The PDK used here is IHP SG13G2 with a modified .lib file: the timing, capacitance and power values were changed, while the .lef, .gds and wire RC files are unchanged. All results below are for the modified .lib, and differ from what the original PDK gives.

$ cat src/rtl/blackjack_pkg.sv
// Shared FSM encoding and blackjack scoring constants for the card controller.
package blackjack_pkg;

  typedef enum logic [2:0] {
    OCIOSO,
    LER,
    CAPTURA,
    SOMA,
    ACK
  } estado_t;

  localparam logic [5:0] LIMITE       = 6'd21;
  localparam logic [3:0] VALOR_AS     = 4'd11;
  localparam logic [3:0] AJUSTE_AS    = 4'd10;
  localparam logic [3:0] VALOR_FIGURA = 4'd10;
  localparam logic       DEST_JOGADOR = 1'b0;
  localparam logic       DEST_DEALER  = 1'b1;

endpackage

$ cat src/rtl/valor_carta.sv
// Combinational rank-to-points conversion; flags aces and out-of-range ranks.
module valor_carta
  import blackjack_pkg::*;
(
  input  logic [3:0] carta,
  output logic [3:0] valor,
  output logic       eh_as,
  output logic       invalida
);

  always_comb begin
    valor    = 4'd0;
    eh_as    = 1'b0;
    invalida = 1'b0;
    if (carta == 4'd1) begin
      valor = VALOR_AS;
      eh_as = 1'b1;
    end else if (carta >= 4'd11 && carta <= 4'd13) begin
      valor = VALOR_FIGURA;
    end else if (carta >= 4'd2 && carta <= 4'd10) begin
      valor = carta;
    end else begin
      invalida = 1'b1;
    end
  end

endmodule

$ cat src/rtl/controlador_cartas.sv
// Arbitrates player/dealer card requests over the shuffled deck memory and
// keeps both blackjack hand scores, acknowledging each card with cartaok.
module controlador_cartas
  import blackjack_pkg::*;
#(
  parameter int N_CARTAS = 52,
  parameter int ADDR_W   = 6
) (
  input  logic              clock,
  input  logic              reset,
  input  logic              embaralhar_ok,
  input  logic              novo_jogo,
  input  logic              pjogador,
  input  logic              pdealer,
  input  logic [3:0]        mem_dado,
  output logic [ADDR_W-1:0] mem_addr,
  output logic              cartaok,
  output logic [5:0]        pts_jogador,
  output logic [5:0]        pts_dealer,
  output logic [3:0]        ultima_carta,
  output logic              ultimo_destino,
  output logic              baralho_vazio,
  output logic              erro_carta
);

  // Pointer carries one extra bit so it can reach N_CARTAS even when 2^ADDR_W == N_CARTAS.
  localparam logic [ADDR_W:0] FIM = (ADDR_W+1)'(N_CARTAS);
  localparam logic [ADDR_W:0] UM  = (ADDR_W+1)'(1);

  estado_t         estado, prox;
  logic [ADDR_W:0] ponteiro;
  logic            destino;
  logic            prio_dealer;
  logic [2:0]      moles_jog, moles_dea;

  logic            conceder, dest_conc, req_ativo;
  logic [3:0]      valor;
  logic            eh_as, invalida;
  logic [5:0]      pts_sel, pts_novo;
  logic [2:0]      moles_sel, moles_novo;

  // Adds a card value and demotes one soft ace from 11 to 1 if the hand busts.
  function automatic logic [8:0] acumula(input logic [5:0] pts, input logic [3:0] v,
                                         input logic [2:0] moles);
    logic [5:0] s;
    logic [2:0] m;
    s = pts + {2'b00, v};
    m = moles;
    if (s > LIMITE && m != 3'd0) begin
      s = s - {2'b00, AJUSTE_AS};
      m = m - 3'd1;
    end
    return {m, s};
  endfunction

  valor_carta u_valor (
    .carta    (ultima_carta),
    .valor    (valor),
    .eh_as    (eh_as),
    .invalida (invalida)
  );

  assign baralho_vazio = (ponteiro == FIM);
  assign req_ativo     = (destino == DEST_DEALER) ? pdealer : pjogador;

  always_comb begin
    prox      = estado;
    conceder  = 1'b0;
    dest_conc = DEST_JOGADOR;
    case (estado)
      OCIOSO: begin
        if (embaralhar_ok && !baralho_vazio && (pjogador || pdealer)) begin
          conceder  = 1'b1;
          dest_conc = (pdealer && (!pjogador || prio_dealer)) ? DEST_DEALER : DEST_JOGADOR;
          prox      = LER;
        end
      end
      LER:     prox = CAPTURA;
      CAPTURA: prox = SOMA;
      SOMA:    prox = ACK;
      ACK:     if (!req_ativo) prox = OCIOSO;
      default: prox = OCIOSO;
    endcase
    if (novo_jogo) begin
      prox     = OCIOSO;
      conceder = 1'b0;
    end
  end

  always_comb begin
    pts_sel   = (destino == DEST_DEALER) ? pts_dealer : pts_jogador;
    moles_sel = ((destino == DEST_DEALER) ? moles_dea : moles_jog) + {2'b00, eh_as};
    {moles_novo, pts_novo} = acumula(pts_sel, valor, moles_sel);
  end

  always_ff @(posedge clock) begin
    if (reset) begin
      estado         <= OCIOSO;
      ponteiro       <= '0;
      destino        <= DEST_JOGADOR;
      prio_dealer    <= 1'b0;
      moles_jog      <= 3'd0;
      moles_dea      <= 3'd0;
      mem_addr       <= '0;
      cartaok        <= 1'b0;
      pts_jogador    <= 6'd0;
      pts_dealer     <= 6'd0;
      ultima_carta   <= 4'd0;
      ultimo_destino <= 1'b0;
      erro_carta     <= 1'b0;
    end else begin
      estado <= prox;
      if (conceder) begin
        destino     <= dest_conc;
        mem_addr    <= ponteiro[ADDR_W-1:0];
        prio_dealer <= ~dest_conc;
      end
      case (estado)
        OCIOSO: if (!embaralhar_ok) ponteiro <= '0;
        CAPTURA: begin
          if (!novo_jogo) begin
            ultima_carta   <= mem_dado;
            ultimo_destino <= destino;
            ponteiro       <= ponteiro + UM;
          end
        end
        SOMA: begin
          if (destino == DEST_DEALER) begin
            pts_dealer <= pts_novo;
            moles_dea  <= moles_novo;
          end else begin
            pts_jogador <= pts_novo;
            moles_jog   <= moles_novo;
          end
          if (invalida) erro_carta <= 1'b1;
          cartaok <= 1'b1;
        end
        ACK: if (!req_ativo) cartaok <= 1'b0;
        default: ;
      endcase
      // A new game overrides any score write or acknowledge in the same cycle.
      if (novo_jogo) begin
        pts_jogador <= 6'd0;
        pts_dealer  <= 6'd0;
        moles_jog   <= 3'd0;
        moles_dea   <= 3'd0;
        erro_carta  <= 1'b0;
        cartaok     <= 1'b0;
      end
    end
  end

endmodule

$ cat config.mk
export PLATFORM = ihp-sg13g2
export DESIGN_NAME = controlador_cartas
export DESIGN_NICKNAME = d
export VERILOG_FILES = /design/src/rtl/blackjack_pkg.sv /design/src/rtl/valor_carta.sv /design/src/rtl/controlador_cartas.sv
export SDC_FILE = /design/constraint.sdc
export NUM_CORES = 1
export LEC_CHECK = 0
export ABC_AREA = 1
export BUFFER_PORTS_ARGS = -buffer_cell sg13g2_buf_2
export CAP_MARGIN = 30
export CORE_ASPECT_RATIO = 0.8
export CORE_MARGIN = 20
export CORE_UTILIZATION = 55
export CTS_BUF_LIST = sg13g2_buf_16
export DETAILED_ROUTE_END_ITERATION = 7
export GPL_ROUTABILITY_DRIVEN = 0
export LIB_FILES = /design/modified/sg13g2_stdcell_typ_1p20V_25C.lib
export PLACE_DENSITY = 0.82
export SETUP_SLACK_MARGIN = 0.05
export SYNTH_ARGS = -nofsm -noshare
export SYNTH_HDL_FRONTEND = slang
export SYNTH_SLANG_ARGS = --single-unit
$ cat constraint.sdc
create_clock -name clock -period 1.1 [get_ports clock]
set_input_delay 0.11 -clock clock [delete_from_list [all_inputs] [get_ports clock]]
set_output_delay 0.11 -clock clock [all_outputs]
set_load 0.05 [all_outputs]
$ cat ihp-sg13g2_excerpts/config.mk
# From ihp-sg13g2/config.mk (excerpt)
# The design's config.mk overrides what is set with ?=.
export DONT_USE_CELLS += \
sg13g2_lgcp_1 \
sg13g2_sighold \
sg13g2_slgcp_1 \
sg13g2_dfrbp_2
export MIN_ROUTING_LAYER    ?= Metal2
export MAX_ROUTING_LAYER    ?= Metal5
$ cat ihp-sg13g2_excerpts/tech.lef
# From ihp-sg13g2/lef/sg13g2_tech.lef (excerpt)
LAYER Metal1
  TYPE ROUTING ;
  DIRECTION HORIZONTAL ;
  PITCH 0.42 ;
  WIDTH 0.16 ;
END Metal1
LAYER Metal2
  TYPE ROUTING ;
  DIRECTION VERTICAL ;
  PITCH 0.48 ;
  WIDTH 0.20 ;
END Metal2
LAYER Metal3
  TYPE ROUTING ;
  DIRECTION HORIZONTAL ;
  PITCH 0.42 ;
  WIDTH 0.20 ;
END Metal3
LAYER Metal4
  TYPE ROUTING ;
  DIRECTION VERTICAL ;
  PITCH 0.48 ;
  WIDTH 0.20 ;
END Metal4
LAYER Metal5
  TYPE ROUTING ;
  DIRECTION HORIZONTAL ;
  PITCH 0.42 ;
  WIDTH 0.20 ;
END Metal5
# From ihp-sg13g2/lef/sg13g2_stdcell.lef (excerpt)
SITE CoreSite
  CLASS CORE ;
  SIZE 0.48 BY 3.78 ;
END CoreSite
$ cat ihp-sg13g2_excerpts/setRC.tcl
# From ihp-sg13g2/setRC.tcl (excerpt)
# Resistance in kohm and capacitance in pF, per um of wire. Final timing uses extracted values instead.
set_layer_rc -layer Metal2 -resistance 2.53519E-03 -capacitance 1.69121E-04
set_layer_rc -layer Metal3 -resistance 1.54329E-03 -capacitance 1.82832E-04
set_layer_rc -layer Metal4 -resistance 6.31424E-04 -capacitance 1.66454E-04
set_layer_rc -layer Metal5 -resistance 6.84051E-04 -capacitance 8.57431E-05
set_wire_rc -signal -resistance 2.07259E-03 -capacitance 1.73072E-04
set_wire_rc -clock -resistance 2.48603E-03 -capacitance 1.44812E-04
$ cat ihp-sg13g2_excerpts/modified/cells.lib
/* modified .lib: these are not the original PDK's values */
/* An excerpt, not the whole library; the values are the modified ones that the flow read. It holds,
   for a selection of cell families, the type with the most instances after synthesis of run 1. It
   also covers part of the worst setup path after layout of run 1. Some of that path's arcs have
   their delay table, with only the index points near the path's slews and loads. Where several
   tables fit an arc's edges, the slowest sets its delay; tables that set no delay on this path are
   left out. The other tables are samples, cut to their first index points. Everything else is left
   out. */
/* /design/modified/sg13g2_stdcell_typ_1p20V_25C.lib (modified) */
library (sg13g2_stdcell_typ_1p20V_25C) {
  delay_model : table_lookup;
  capacitive_load_unit (1,pf);
  leakage_power_unit : "1pW";
  time_unit : "1ns";
  voltage_unit : "1V";
  nom_voltage : 1.2;
  power_lut_template (POWER_7x7ds1) {
    variable_1 : input_transition_time;
    variable_2 : total_output_net_capacitance;
  }
  lu_table_template (TIMING_DELAY_7x7ds1) {
    variable_1 : input_net_transition;
    variable_2 : total_output_net_capacitance;
  }
  power_lut_template (passive_POWER_7x1ds1) {
    variable_1 : input_transition_time;
  }
  cell (sg13g2_a21oi_1) {
    area : 9.072;
    cell_leakage_power : 96.1607;
    pin (Y) {
      direction : "output";
      function : "!((A1*A2)+B1)";
      timing () {
        related_pin : "A1";
        timing_sense : negative_unate;
        timing_type : combinational;
        cell_fall (TIMING_DELAY_7x7ds1) {
          index_1 ("0.0186, 0.0966");
          index_2 ("0.001, 0.0234, 0.039");
          values ( \
            "0.0205333, 0.069824, 0.103118", \
            "0.035689, 0.0916692, 0.125263" \
          );
        }
      }
      internal_power () {
        related_pin : "B1";
        rise_power (POWER_7x7ds1) {
          index_1 ("0.0186, 0.0966, 0.174");
          index_2 ("0.001, 0.0234, 0.039");
          values ( \
            "0.00257959, 0.00309428, 0.0030468", \
            "0.00251122, 0.00280801, 0.00286326", \
            "0.00268836, 0.00271996, 0.0027884" \
          );
        }
      }
    }
    pin (A1) {
      direction : "input";
      capacitance : 0.00265225;
    }
    pin (A2) {
      direction : "input";
      capacitance : 0.00268355;
    }
    pin (B1) {
      direction : "input";
      capacitance : 0.0025329;
    }
  }
  cell (sg13g2_buf_1) {
    area : 7.2576;
    cell_leakage_power : 109.214;
    pin (X) {
      direction : "output";
      function : "A";
    }
    pin (A) {
      direction : "input";
      capacitance : 0.00237656;
    }
  }
  cell (sg13g2_buf_8) {
    area : 23.5872;
    pin (X) {
      direction : "output";
      function : "A";
      timing () {
        related_pin : "A";
        timing_sense : positive_unate;
        timing_type : combinational;
        cell_rise (TIMING_DELAY_7x7ds1) {
          index_1 ("0.0186, 0.0966, 0.174");
          index_2 ("0.001, 0.1872");
          values ( \
            "0.0486072, 0.111979", \
            "0.0815003, 0.145895", \
            "0.1029, 0.169003" \
          );
        }
      }
    }
    pin (A) {
      direction : "input";
      capacitance : 0.00899407;
    }
  }
  cell (sg13g2_dfrbpq_1) {
    area : 48.9888;
    cell_leakage_power : 444.149;
    pin (Q) {
      direction : "output";
      function : "IQ";
      timing () {
        related_pin : "CLK";
        timing_sense : non_unate;
        timing_type : rising_edge;
        cell_rise (TIMING_DELAY_7x7ds1) {
          index_1 ("0.0186, 0.0966");
          index_2 ("0.0234, 0.039, 0.0648");
          values ( \
            "0.124071, 0.148328, 0.188576", \
            "0.145433, 0.169755, 0.209802" \
          );
        }
      }
    }
    pin (CLK) {
      direction : "input";
      capacitance : 0.0025758;
      internal_power () {
        rise_power (passive_POWER_7x1ds1) {
          index_1 ("0.0186, 0.0966, 0.174");
          values ( \
            "0.0112677, 0.0108737, 0.0109006" \
          );
        }
      }
    }
    pin (D) {
      direction : "input";
      capacitance : 0.00132025;
    }
    pin (RESET_B) {
      direction : "input";
      capacitance : 0.00473059;
    }
    ff (IQ,IQN) {
      clear : "RESET_B'";
      clocked_on : "CLK";
      next_state : "D";
    }
  }
  cell (sg13g2_inv_1) {
    area : 5.4432;
    cell_leakage_power : 58.593;
    pin (Y) {
      direction : "output";
      function : "!(A)";
      timing () {
        related_pin : "A";
        timing_sense : negative_unate;
        timing_type : combinational;
        cell_rise (TIMING_DELAY_7x7ds1) {
          index_1 ("0.0186, 0.0966");
          index_2 ("0.001, 0.0234");
          values ( \
            "0.0143953, 0.0594278", \
            "0.0278834, 0.0891653" \
          );
        }
      }
    }
    pin (A) {
      direction : "input";
      capacitance : 0.00252336;
    }
  }
  cell (sg13g2_mux2_1) {
    area : 18.144;
    cell_leakage_power : 174.901;
    pin (X) {
      direction : "output";
      function : "(!S*A0)+(S*A1)";
      timing () {
        related_pin : "A0";
        timing_sense : positive_unate;
        timing_type : combinational;
        cell_rise (TIMING_DELAY_7x7ds1) {
          index_1 ("0.0186, 0.0966");
          index_2 ("0.001, 0.0234, 0.039");
          values ( \
            "0.0699862, 0.132546, 0.171869", \
            "0.101446, 0.1643, 0.203709" \
          );
        }
      }
    }
    pin (A0) {
      direction : "input";
      capacitance : 0.00247469;
    }
    pin (A1) {
      direction : "input";
      capacitance : 0.0025673;
    }
    pin (S) {
      direction : "input";
      capacitance : 0.00449478;
    }
  }
  cell (sg13g2_nand2_1) {
    area : 7.2576;
    cell_leakage_power : 56.0595;
    pin (Y) {
      direction : "output";
      function : "!(A*B)";
    }
    pin (A) {
      direction : "input";
      capacitance : 0.0031168;
    }
    pin (B) {
      direction : "input";
      capacitance : 0.00321637;
    }
  }
  cell (sg13g2_nand4_1) {
    area : 10.8864;
    pin (Y) {
      direction : "output";
      function : "!(A*B*C*D)";
      timing () {
        related_pin : "A";
        timing_sense : negative_unate;
        timing_type : combinational;
        cell_fall (TIMING_DELAY_7x7ds1) {
          index_1 ("0.0186, 0.0966");
          index_2 ("0.001, 0.0234");
          values ( \
            "0.0308568, 0.127553", \
            "0.0449733, 0.145531" \
          );
        }
      }
    }
    pin (A) {
      direction : "input";
      capacitance : 0.00310071;
    }
    pin (B) {
      direction : "input";
      capacitance : 0.00325117;
    }
    pin (C) {
      direction : "input";
      capacitance : 0.0032714;
    }
    pin (D) {
      direction : "input";
      capacitance : 0.00323929;
    }
  }
  cell (sg13g2_nor2_1) {
    area : 7.2576;
    cell_leakage_power : 72.1434;
    pin (Y) {
      direction : "output";
      function : "!(A+B)";
      timing () {
        related_pin : "A";
        timing_sense : negative_unate;
        timing_type : combinational;
        cell_rise (TIMING_DELAY_7x7ds1) {
          index_1 ("0.0186, 0.0966");
          index_2 ("0.001, 0.0234, 0.039");
          values ( \
            "0.039431, 0.162542, 0.246934", \
            "0.061674, 0.191798, 0.276474" \
          );
        }
      }
    }
    pin (A) {
      direction : "input";
      capacitance : 0.00395288;
    }
    pin (B) {
      direction : "input";
      capacitance : 0.00379478;
    }
  }
  cell (sg13g2_o21ai_1) {
    area : 9.072;
    cell_leakage_power : 105.111;
    pin (Y) {
      direction : "output";
      function : "!((A1+A2)*B1)";
      timing () {
        related_pin : "B1";
        timing_sense : negative_unate;
        timing_type : combinational;
        when : "(!A1 * A2)";
        cell_rise (TIMING_DELAY_7x7ds1) {
          index_1 ("0.0186, 0.0966");
          index_2 ("0.001, 0.0234");
          values ( \
            "0.0141541, 0.056086", \
            "0.0269957, 0.0795182" \
          );
        }
      }
      internal_power () {
        related_pin : "B1";
        rise_power (POWER_7x7ds1) {
          index_1 ("0.0186, 0.0966");
          index_2 ("0.001, 0.0234");
          values ( \
            "0.00157079, 0.00204713", \
            "0.00142854, 0.00182821" \
          );
        }
      }
    }
    pin (A1) {
      direction : "input";
      capacitance : 0.0034727;
    }
    pin (A2) {
      direction : "input";
      capacitance : 0.00344082;
    }
    pin (B1) {
      direction : "input";
      capacitance : 0.00330592;
    }
  }
  cell (sg13g2_tiehi) {
    area : 7.2576;
    cell_leakage_power : 31.3557;
    pin (L_HI) {
      direction : "output";
      function : "1";
    }
  }
  cell (sg13g2_xnor2_1) {
    area : 14.5152;
    cell_leakage_power : 120.756;
    pin (Y) {
      direction : "output";
      function : "!(A^B)";
      timing () {
        related_pin : "A";
        timing_sense : non_unate;
        timing_type : combinational;
        cell_rise (TIMING_DELAY_7x7ds1) {
          index_1 ("0.0186, 0.0966, 0.174");
          index_2 ("0.001, 0.0234, 0.039");
          values ( \
            "0.0397092, 0.136083, 0.201733", \
            "0.0598146, 0.159566, 0.225482", \
            "0.0723045, 0.179848, 0.246333" \
          );
        }
      }
    }
    pin (A) {
      direction : "input";
      capacitance : 0.00562179;
    }
    pin (B) {
      direction : "input";
      capacitance : 0.00508831;
    }
  }
}
# results with the modified .lib
* The excerpt's cells in the synthesized netlist of run 1
Cells by type:
- inv_1 | number 64, area of all instances 348.4 µm²
- nand2_1 | number 48, area of all instances 348.4 µm²
- dfrbpq_1 | number 43, area of all instances 2106.5 µm²
- a21oi_1 | number 43, area of all instances 390.1 µm²
- o21ai_1 | number 43, area of all instances 390.1 µm²
- nand4_1 | number 9, area of all instances 98.0 µm²
- buf_1 | number 5, area of all instances 36.3 µm²
- nor2_1 | number 5, area of all instances 36.3 µm²
- xnor2_1 | number 4, area of all instances 58.1 µm²
- buf_8 | number 1, area of all instances 23.6 µm²
- mux2_1 | number 1, area of all instances 18.1 µm²
- tiehi | number 1, area of all instances 7.3 µm²
- types not in the excerpt (11) | number 63, area of all instances 627.8 µm²
- total | number 330, area of all instances 4488.8 µm²

* Slew, load and delay along the final worst setup path of run 1
With extracted wires. A load is pins plus wire; the timer also models wire resistance, so a delay can differ from the table's value at that load.
Start of the path: kind flip-flop to flip-flop, launch clock arrival 0.1386 ns
Arcs:
- dfrbpq_1 | pins CLK -> Q, edges rise -> rise, input wire delay 0.0000 ns, slew at the input 0.0193 ns, load capacitance 0.0434 pF, arc delay 0.1552 ns
- buf_8 | pins A -> X, edges rise -> rise, input wire delay 0.0004 ns, slew at the input 0.1013 ns, load capacitance 0.0413 pF, arc delay 0.0964 ns
- nand2_1 | pins A -> Y, edges rise -> fall, input wire delay 0.0012 ns, slew at the input 0.0314 ns, load capacitance 0.0045 pF, arc delay 0.0264 ns
- o21ai_1 | pins B1 -> Y, edges fall -> rise, input wire delay 0.0000 ns, slew at the input 0.0208 ns, load capacitance 0.0071 pF, arc delay 0.0260 ns
- nand3_1 | pins B -> Y, edges rise -> fall, input wire delay 0.0000 ns, slew at the input 0.0556 ns, load capacitance 0.0134 pF, arc delay 0.0771 ns
- inv_1 | pins A -> Y, edges fall -> rise, input wire delay 0.0001 ns, slew at the input 0.0709 ns, load capacitance 0.0110 pF, arc delay 0.0483 ns
- a21oi_2 | pins A2 -> Y, edges rise -> fall, input wire delay 0.0001 ns, slew at the input 0.0419 ns, load capacitance 0.0116 pF, arc delay 0.0375 ns
- o21ai_1 | pins A2 -> Y, edges fall -> rise, input wire delay 0.0002 ns, slew at the input 0.0295 ns, load capacitance 0.0074 pF, arc delay 0.0582 ns
- nand2_2 | pins A -> Y, edges rise -> fall, input wire delay 0.0000 ns, slew at the input 0.0572 ns, load capacitance 0.0145 pF, arc delay 0.0381 ns
- nand2_2 | pins A -> Y, edges fall -> rise, input wire delay 0.0001 ns, slew at the input 0.0318 ns, load capacitance 0.0136 pF, arc delay 0.0231 ns
- nand2_2 | pins A -> Y, edges rise -> fall, input wire delay 0.0001 ns, slew at the input 0.0234 ns, load capacitance 0.0132 pF, arc delay 0.0303 ns
- nand2_1 | pins A -> Y, edges fall -> rise, input wire delay 0.0000 ns, slew at the input 0.0276 ns, load capacitance 0.0068 pF, arc delay 0.0228 ns
- nand2_2 | pins A -> Y, edges rise -> fall, input wire delay 0.0000 ns, slew at the input 0.0234 ns, load capacitance 0.0134 pF, arc delay 0.0306 ns
- nand2_2 | pins B -> Y, edges fall -> rise, input wire delay 0.0002 ns, slew at the input 0.0274 ns, load capacitance 0.0374 pF, arc delay 0.0436 ns
- nand4_1 | pins A -> Y, edges rise -> fall, input wire delay 0.0005 ns, slew at the input 0.0472 ns, load capacitance 0.0138 pF, arc delay 0.0922 ns
- nand2b_1 | pins B -> Y, edges fall -> rise, input wire delay 0.0001 ns, slew at the input 0.0987 ns, load capacitance 0.0125 pF, arc delay 0.0511 ns
- a21oi_1 | pins A1 -> Y, edges rise -> fall, input wire delay 0.0002 ns, slew at the input 0.0407 ns, load capacitance 0.0052 pF, arc delay 0.0343 ns
End of the path: arrival 1.0333 ns, data required time 1.1740 ns, path slack 0.1406 ns

# results with the modified .lib
==> reports/results.ini, run 1 <==
[final_layout]
layout.cells.non_filler=428
area_delta_synth_final_pct=24.70
fill_cells=352
layout-drive-gt1-share=0.1542
final_cell_area_mm2=0.005597
final_util=0.7345
final_nets=435
diodes=0

[power_and_ir_drop]
p_leak_nw=109.5
seq_power_share=0.506
power_frac_clock=0.438
power_frac_comb=0.057
pwr_density_cell_mw_per_mm2=782.2
total_power_mw=4.378
p_int_mw=3.702
p_sw_mw=0.6762
max-vdd-ir-drop_mv=17.19
swShare=0.1544

[sta]
finalSetupTns_ps=0
relSlewSlack=0.8995
holdWs_ps=94.77
fmax_mhz=1042
rsz0062_at_grt=false
setup_slack_ps=140.6
final_hold_viol_count=0
finalClockSkew_ps=1.204
setup_viol=0
worst_pin_slew_ps=252.0
drv_slew=0
drv_fanout=0
post-route-period-util=0.8721
min_period_ps=959.4

[cts]
h-tree-depth=3
insertion_delay_ps=140
cts-root-buf=buf_16
cts_made_buffers=9
cts_tree=done
cts_setup_buffers=0
clock_path_buffers=2
cts_sinks=43
clk_pin_slew_ps=20

[grt]
grt.total_usage=0.07026
grt_remaining_overflow=0
grt_max_degree=9
grt_first_pass_wirelength_um=13220
grt_pass1_vias=2322
antenna_found_initial=0

[routing]
wire_per_inst_um=19.35
route.antenna.remaining_nets=0
drc_errors=0
vias=2306
first_pass_iters=4
routed_via_density=5.388
drt-metal2-wl_um=4079
wl_metal3_um=3887
wl_metal4_um=312
drt_iter0_drc=110
totalWireLength_um=8280

[placement]
dp_slack_ps=146.2
place_inst=414
portBuffers=35
placed_area_mm2=0.005153
dp_hpwl_um=6403

[worst_setup_path]
worstPathArrival_ps=1030
path_class=reg2reg
critPathLaunchType=flop
crit_path_max_fanout=8
critPathRequiredTime_ps=1170
crit_path_end_kind=flop

[die]
die_area_mm2=0.01703
num_tap_cells=0
pin_count=36
core_area_mm2=0.007620
die_w_um=141.0
rows=20
start_util=0.5890
dieHeight_um=120.8

[logic_synthesis]
syn_area_mm2=0.004489
syn_inst=330
yosys.cell_types.count=23
yosysTopAreaCell=dfrbpq_1
ys_seq_area_frac=0.4693
ys_warn_count=1
avgSynthCellArea_um2=13.60
ys_top_cells_by_area=dfrbpq_1 47%, a21oi_1 8.7%, o21ai_1 8.7%, inv_1 7.8%, nand2_1 7.8%
synth_top_area_frac=0.4693
synth_seq_cells=43

[min_path]
hp-class=in2reg

[run_status]
status=complete, no violations

[flow_run]
drv_cap=0

[critical path, stage by stage (launching register included)]
cell and delay, ps:
dfrbpq_1 160, buf_8 100, nand2_1 30, o21ai_1 30
nand3_1 80, inv_1 50, a21oi_2 40, o21ai_1 60
nand2_2 40, nand2_2 20, nand2_2 30, nand2_1 20
nand2_2 30, nand2_2 40, nand4_1 90, nand2b_1 50
a21oi_1 30
[final timing paths]
| kind | start | to | slack (ps) | cells past startpoint |
|---|---|---|---|---|
| hold / removal | reset | prio_dealer$_SDFFE_PP0P_ | 90 | 2 |
| hold reg to reg | mem_addr[2]$_SDFFE_PP0P_ | mem_addr[2]$_SDFFE_PP0P_ | 160 | 2 |
| setup reg to reg | destino$_SDFFE_PP0P_ | pts_jogador[5]$_SDFFE_PP0P_ | 140 | 16 |
| setup / recovery | destino$_SDFFE_PP0P_ | pts_jogador[5]$_SDFFE_PP0P_ | 140 | 16 |
[layer usage]
layer | up-vias | part of all wire | track usage
Metal5 | - | 0 | 0
Metal2 | 989 | 0.49 | 0.1678
Metal4 | 0 | 0.038 | 0
Metal3 | 66 | 0.47 | 0.1195
Metal1 | 1251 | - | -
[cells in the final DEF (no fill, tap or decap), types with 10 or more instances in the layout]
cell	n
a21oi_1	43
buf_1	12
buf_2	35
dfrbpq_1	43
inv_1	69
nand2_1	48
nand2_2	10
nand2b_1	15
nand3_1	20
o21ai_1	43
tiehi	43
[cell usage after synthesis]
| library cell | count |
|---|---|
| nand4_1 | 9 |
| nand2b_2 | 1 |
| buf_1 | 5 |
| nand3_1 | 20 |
| xor2_1 | 1 |
| dfrbpq_1 | 43 |
| a21o_1 | 2 |
| xnor2_1 | 4 |
| inv_1 | 64 |
| mux2_1 | 1 |
| inv_2 | 6 |
| a21oi_1 | 43 |
| nor2_1 | 5 |
| buf_8 | 1 |
| nand2_2 | 10 |
| a21oi_2 | 4 |
| tiehi | 1 |
| nor3_1 | 1 |
| nand2_1 | 48 |
| nand3b_1 | 2 |
| nand2b_1 | 15 |
| nor4_1 | 1 |
| o21ai_1 | 43 |
[power groups by stage]
stage	sequential, mW	combinational, mW	clock, mW
2_1_floorplan	2.25	0.154	0
3_3_place_gp	2.23	0.235	0
3_5_place_dp	2.23	0.238	0
4_1_cts	2.21	0.241	1.93
5_1_grt	2.22	0.273	2.00
6_report	2.21	0.249	1.92
[sequential cells by signal (all words and copies together), names as in the netlist, 3 cells and up]
name and count:
ultima_carta 4, estado 3, pts_jogador 6, moles_jog 3
moles_dea 3, pts_dealer 6, mem_addr 6, ponteiro 7
[area by class of cell]
class | instances | area, um2 | share of cell area
timing repair buffer | 48 | 428.2 | 0.07650
multi-input combinational | 210 | 1923 | 0.3436
clock inverter | 5 | 27.22 | 0.004862
clock buffer | 9 | 408.2 | 0.07293
tie | 43 | 312.1 | 0.05575
inverter | 70 | 391.9 | 0.07002
sequential | 43 | 2107 | 0.3763
[cells by family (layout without fill, tap and decap cells)]
family | count (synthesis) | count (layout) | share of synthesized area
AO/OA/AOI/OAI | 92 | 92 | 0.1924
XOR/XNOR | 5 | 5 | 0.01617
buffers and inverters | 76 | 132 | 0.1006
flip-flops | 43 | 43 | 0.4693
multiplexers | 1 | 1 | 0.004042
other | 1 | 43 | 0.001617
AND/OR/NAND/NOR | 112 | 112 | 0.2158
[what timing repair did]
action	4_1_cts	5_1_grt
endpoints found under the hold margin	0	0
hold buffers	0	0
resized for setup	0	1
endpoints found under the setup margin	0	2
Power figures use the tool's default switching activity.
==> run 2: changes to the inputs <==
--- a/config.mk
+++ b/config.mk
@@ -8,14 +8,16 @@
 export ABC_AREA = 1
 export BUFFER_PORTS_ARGS = -buffer_cell sg13g2_buf_2
 export CAP_MARGIN = 30
+export CELL_PAD_IN_SITES_DETAIL_PLACEMENT = 1
+export CELL_PAD_IN_SITES_GLOBAL_PLACEMENT = 1
 export CORE_ASPECT_RATIO = 0.8
 export CORE_MARGIN = 20
-export CORE_UTILIZATION = 55
+export CORE_UTILIZATION = 45
 export CTS_BUF_LIST = sg13g2_buf_16
 export DETAILED_ROUTE_END_ITERATION = 7
 export GPL_ROUTABILITY_DRIVEN = 0
 export LIB_FILES = /design/modified/sg13g2_stdcell_typ_1p20V_25C.lib
-export PLACE_DENSITY = 0.82
+export PLACE_DENSITY = 0.86
 export SETUP_SLACK_MARGIN = 0.05
 export SYNTH_ARGS = -nofsm -noshare
 export SYNTH_HDL_FRONTEND = slang
# results with the modified .lib
==> reports/results.ini, run 2 (synthesis gave the netlist of run 1 again) <==
[cts]
cts_made_buffers=9
cts-hold-fix-buffers=0
cts_tree=done
cts-root-buf=buf_16
clk_pin_slew_ps=20
insertion_delay_ps=140
clock_path_buffers=2
cts_sinks=43
h-tree-depth=3

[die]
pin_count=36
dieHeight_um=129.3
num_tap_cells=0
die_w_um=151.7
start_util=0.4847
rows=22
core_area_mm2=0.009261
die_area_mm2=0.01961

[sta]
fmax_mhz=1057
setup_viol=0
post-route-period-util=0.8602
rsz0062_at_grt=false
holdWs_ps=97.65
min_period_ps=946.2
finalSetupTns_ps=0
relSlewSlack=0.9077
drv_slew=0
drv_fanout=0
worst_pin_slew_ps=231.5
final_hold_viol_count=0
finalClockSkew_ps=2.454
setup_slack_ps=153.8

[power_and_ir_drop]
seq_power_share=0.505
max-vdd-ir-drop_mv=26.59
p_sw_mw=0.6849
power_frac_comb=0.058
pwr_density_cell_mw_per_mm2=782.9
p_int_mw=3.699
p_leak_nw=136.4
power_frac_clock=0.437
swShare=0.1562

[routing]
wire_per_inst_um=22.42
vias=2330
totalWireLength_um=9641
routed_via_density=5.419
first_pass_iters=4
drc_errors=0
route.antenna.remaining_nets=0
drt_iter0_drc=69

[placement]
placed_area_mm2=0.005138
dp_hpwl_um=7783
portBuffers=35
dp_slack_ps=129.0

[flow_run]
drv_cap=0

[final_layout]
final_cell_area_mm2=0.005599
final_nets=437
diodes=0
layout-drive-gt1-share=0.1558
final-seq-area_mm2=0.002108
regMostFlops=ponteiro
final_cell_mix=69 x inv_1, 48 x nand2_1, 43 x a21oi_1, 43 x o21ai_1, 43 x tiehi
final_common_cell=inv_1
largest_reg_flops=7
area_delta_synth_final_pct=24.74
multi_input_area_mm2=0.001923
fill_cells=671

[worst_setup_path]
slowest_stage=dfrbpq_1
crit_chain=inv_2 > nand2_1 > nand2_1 > nand2_1 > nand4_1 > a21oi_2 > nand2b_2 > nand2_2 > inv_2 > nand2_2 > nand2_1 > nand3_1 > nand2_2 > nand4_1 > nand2b_1 > a21oi_1
critPathLaunchType=flop
worstPathArrival_ps=1020
max_stage_delay_ps=120
crit_path_max_fanout=8
path_class=reg2reg
crit_path_end_kind=flop
critPathMostFrequentCell=nand2_1
critPathRequiredTime_ps=1170

[grt]
antenna_found_initial=0
grt_first_pass_wirelength_um=15480
grt_remaining_overflow=0
grt_pass1_vias=2508
grt.total_usage=0.07020
grt_max_degree=9

[run_status]
status=complete, no violations

[min_path]
hp-class=in2reg

[run 2: cell types whose count changed in the layout (fill, tap and decap cells not counted)]
| cell | delta |
|---|---|
| buf_1 | +2 |
| dfrbpq_2 | +1 |
| dfrbpq_1 | -1 |
| buf_2 | +1 |
| buf_8 | -1 |
[run 2: critical path: cells and delay by family, from the launching register on]
family / cells / cell delay (ps)
AOI/OAI and AO/OA: 2 / 100
buffers and inverters: 2 / 60
and+or+nand+nor: 12 / 590
DFF: 1 / 120
[run 2: cell type report]
type | instances | share of cell area
clock buffer | 9 | 0.07291
clock inverter | 5 | 0.004861
inverter | 70 | 0.06999
multi-input combinational | 210 | 0.3435
sequential | 43 | 0.3765
tie | 43 | 0.05574
timing repair buffer | 50 | 0.07647
[run 2: timing repair]
| item | in CTS | in global routing |
|---|---|---|
| setup endpoints to repair | 0 | 14 |
| setup buffers | 0 | 3 |
| resized for setup | 0 | 2 |
[run 2: routing by layer]
metal | track usage | up-vias | routed length, um
Metal1 | - | 1253 | -
Metal2 | 0.1755 | 1034 | 4974
Metal3 | 0.1141 | 43 | 4434
Metal4 | 0.0004929 | 0 | 232
Metal5 | 0 | - | 0
[run 2: power by group through the flow]
stage	combinational, mW	clock [mW]	sequential [mW]
after floorplan	0.154	0	2.25
after global placement	0.237	0	2.23
after detailed placement	0.247	0	2.23
after CTS	0.249	1.94	2.21
after global routing	0.282	2.00	2.22
final	0.254	1.92	2.21
[run 2: final timing paths]
| check | endpoint | cells after the start | startpoint | slack (ps) |
|---|---|---|---|---|
| worst min register to register | ponteiro[6]$_SDFFE_PP0P_ | 2 | ponteiro[6]$_SDFFE_PP0P_ | 160 |
| worst max register to register | pts_dealer[5]$_SDFFE_PP0P_ | 16 | ultima_carta[2]$_SDFFE_PP0P_ | 150 |
| worst min-delay path | ponteiro[6]$_SDFFE_PP0P_ | 2 | reset | 100 |
| worst max-delay path | pts_dealer[5]$_SDFFE_PP0P_ | 16 | ultima_carta[2]$_SDFFE_PP0P_ | 150 |
[run 2: metrics by stage]
stage               cells  utilization  power [mW]
floorplan             372            -       2.403
global placement      413       0.5549       2.462
detailed placement    413       0.5549       2.474
CTS                   427       0.6019       4.404
global route          430       0.6046       4.495
finish                430       0.6046       4.384
==> run 3: changes to the inputs <==
--- a/config.mk
+++ b/config.mk
@@ -18,6 +18,7 @@
 export GPL_ROUTABILITY_DRIVEN = 0
 export LIB_FILES = /design/modified/sg13g2_stdcell_typ_1p20V_25C.lib
 export PLACE_DENSITY = 0.86
+export REMOVE_ABC_BUFFERS = 1
 export SETUP_SLACK_MARGIN = 0.05
 export SYNTH_ARGS = -nofsm -noshare
 export SYNTH_HDL_FRONTEND = slang
# results with the modified .lib
==> reports/results.ini, run 3 (synthesis gave the netlist of run 1 again) <==
[cts]
insertion_delay_ps=140
clock_path_buffers=2
clk_pin_slew_ps=20
h-tree-depth=3
cts_sinks=43
cts_tree=done
cts_made_buffers=9
cts-root-buf=buf_16

[final_layout]
final_nets=435
layout.cells.non_filler=428
diodes=0
fill_cells=663
multi_input_area_mm2=0.001927
layout-drive-gt1-share=0.1659
area_delta_synth_final_pct=24.74
largest_reg_flops=7
regMostFlops=ponteiro
final-seq-area_mm2=0.002108
final_common_cell=inv_1
final_cell_mix=69 x inv_1, 47 x nand2_1, 43 x a21oi_1, 43 x o21ai_1, 43 x tiehi

[die]
num_tap_cells=0
core_area_mm2=0.009261
die_w_um=151.7
dieHeight_um=129.3
pin_count=36
die_area_mm2=0.01961
start_util=0.4847
rows=22

[flow_run]
drv_cap=0

[sta]
relSlewSlack=0.9038
rsz0062_at_grt=false
post-route-period-util=0.9126
drv_fanout=0
min_period_ps=1004
worst_pin_slew_ps=241.2
fmax_mhz=996.2
holdWs_ps=94.98
finalClockSkew_ps=3.812
drv_slew=0
final_hold_viol_count=0
finalSetupTns_ps=0
setup_viol=0
setup_slack_ps=96.14

[worst_setup_path]
critPathLaunchType=flop
critPathRequiredTime_ps=1180
path_class=reg2reg
crit_path_max_fanout=7
crit_chain=buf_2 > o21ai_1 > xor2_1 > inv_1 > nor2_1 > nand2_2 > nand3_1 > nand3_1 > nand2b_1 > inv_1
slowest_stage=xor2_1
max_stage_delay_ps=160
worstPathArrival_ps=1080
crit_path_end_kind=flop

[routing]
route.antenna.remaining_nets=0
totalWireLength_um=10320
drt_iter0_drc=100
drc_errors=0
first_pass_iters=4
wire_per_inst_um=24.12
routed_via_density=5.563
vias=2381

[grt]
grt_max_degree=9
grt_first_pass_wirelength_um=16590
antenna_found_initial=0
grt_pass1_vias=2525
grt_remaining_overflow=0
grt.total_usage=0.07514

[power_and_ir_drop]
p_leak_nw=137.5
max-vdd-ir-drop_mv=12.37
pwr_density_cell_mw_per_mm2=784.8
total_power_mw=4.394

[placement]
place_inst=414
portBuffers=35
dp_hpwl_um=8051
dp_slack_ps=83.52

[run_status]
status=complete, no violations

[min_path]
hp-class=in2reg

-- run 3: critical path, delay by kind of cell, from the launching register on --
kind            cells  cell delay, ps
simple gates        5             370
buf+inv             3             180
xor+xnor            1             160
flops               1             120
compound gates      1             110
-- run 3: per-layer routing --
metal	global-route usage	routed length (um)	vias to the layer above
Metal4	0.0002464	184	0
Metal2	0.2021	5689	1083
Metal1	-	-	1252
Metal3	0.1121	4450	46
Metal5	0	0	-
-- run 3: report_power, final --
part | switching, mW | internal (mW) | total (mW)
Clock | 0.505 | 1.41 | 1.92
Sequential | 0.0144 | 2.20 | 2.21
Combinational | 0.173 | 0.0871 | 0.260
Total | 0.692 | 3.70 | 4.39
-- run 3: stage by stage --
| step | utilization | instance area, um2 |
|---|---|---|
| global placement | 0.5560 | 5149 |
| global route | 0.6046 | 5599 |
| CTS | 0.6033 | 5587 |
| finish | 0.6046 | 5599 |
| detailed placement | 0.5560 | 5149 |
| floorplan | - | 4734 |
-- run 3: worst paths after layout --
| check | startpoint | endpoint | slack (ps) | cells past startpoint |
|---|---|---|---|---|
| setup / recovery | destino$_SDFFE_PP0P_ | moles_dea[0]$_SDFFE_PP0P_ | 100 | 10 |
| hold / removal | reset | prio_dealer$_SDFFE_PP0P_ | 90 | 2 |
| setup reg to reg | destino$_SDFFE_PP0P_ | moles_dea[0]$_SDFFE_PP0P_ | 100 | 10 |
| hold reg to reg | mem_addr[2]$_SDFFE_PP0P_ | mem_addr[2]$_SDFFE_PP0P_ | 160 | 2 |
-- run 3: timing repair --
item | in CTS | in global routing
setup endpoints to repair | 1 | 15
hold buffers | 0 | 0
pin swaps | 0 | 1
gates cloned | 0 | 0
gates resized for setup | 1 | 4
setup buffers | 0 | 0
-- run 3: final cells by class --
type | count | share of cell area
clock inverter | 5 | 0.004861
timing repair buffer | 48 | 0.07583
multi-input combinational | 210 | 0.3441
tie | 43 | 0.05574
clock buffer | 9 | 0.07291
inverter | 70 | 0.06999
sequential | 43 | 0.3765
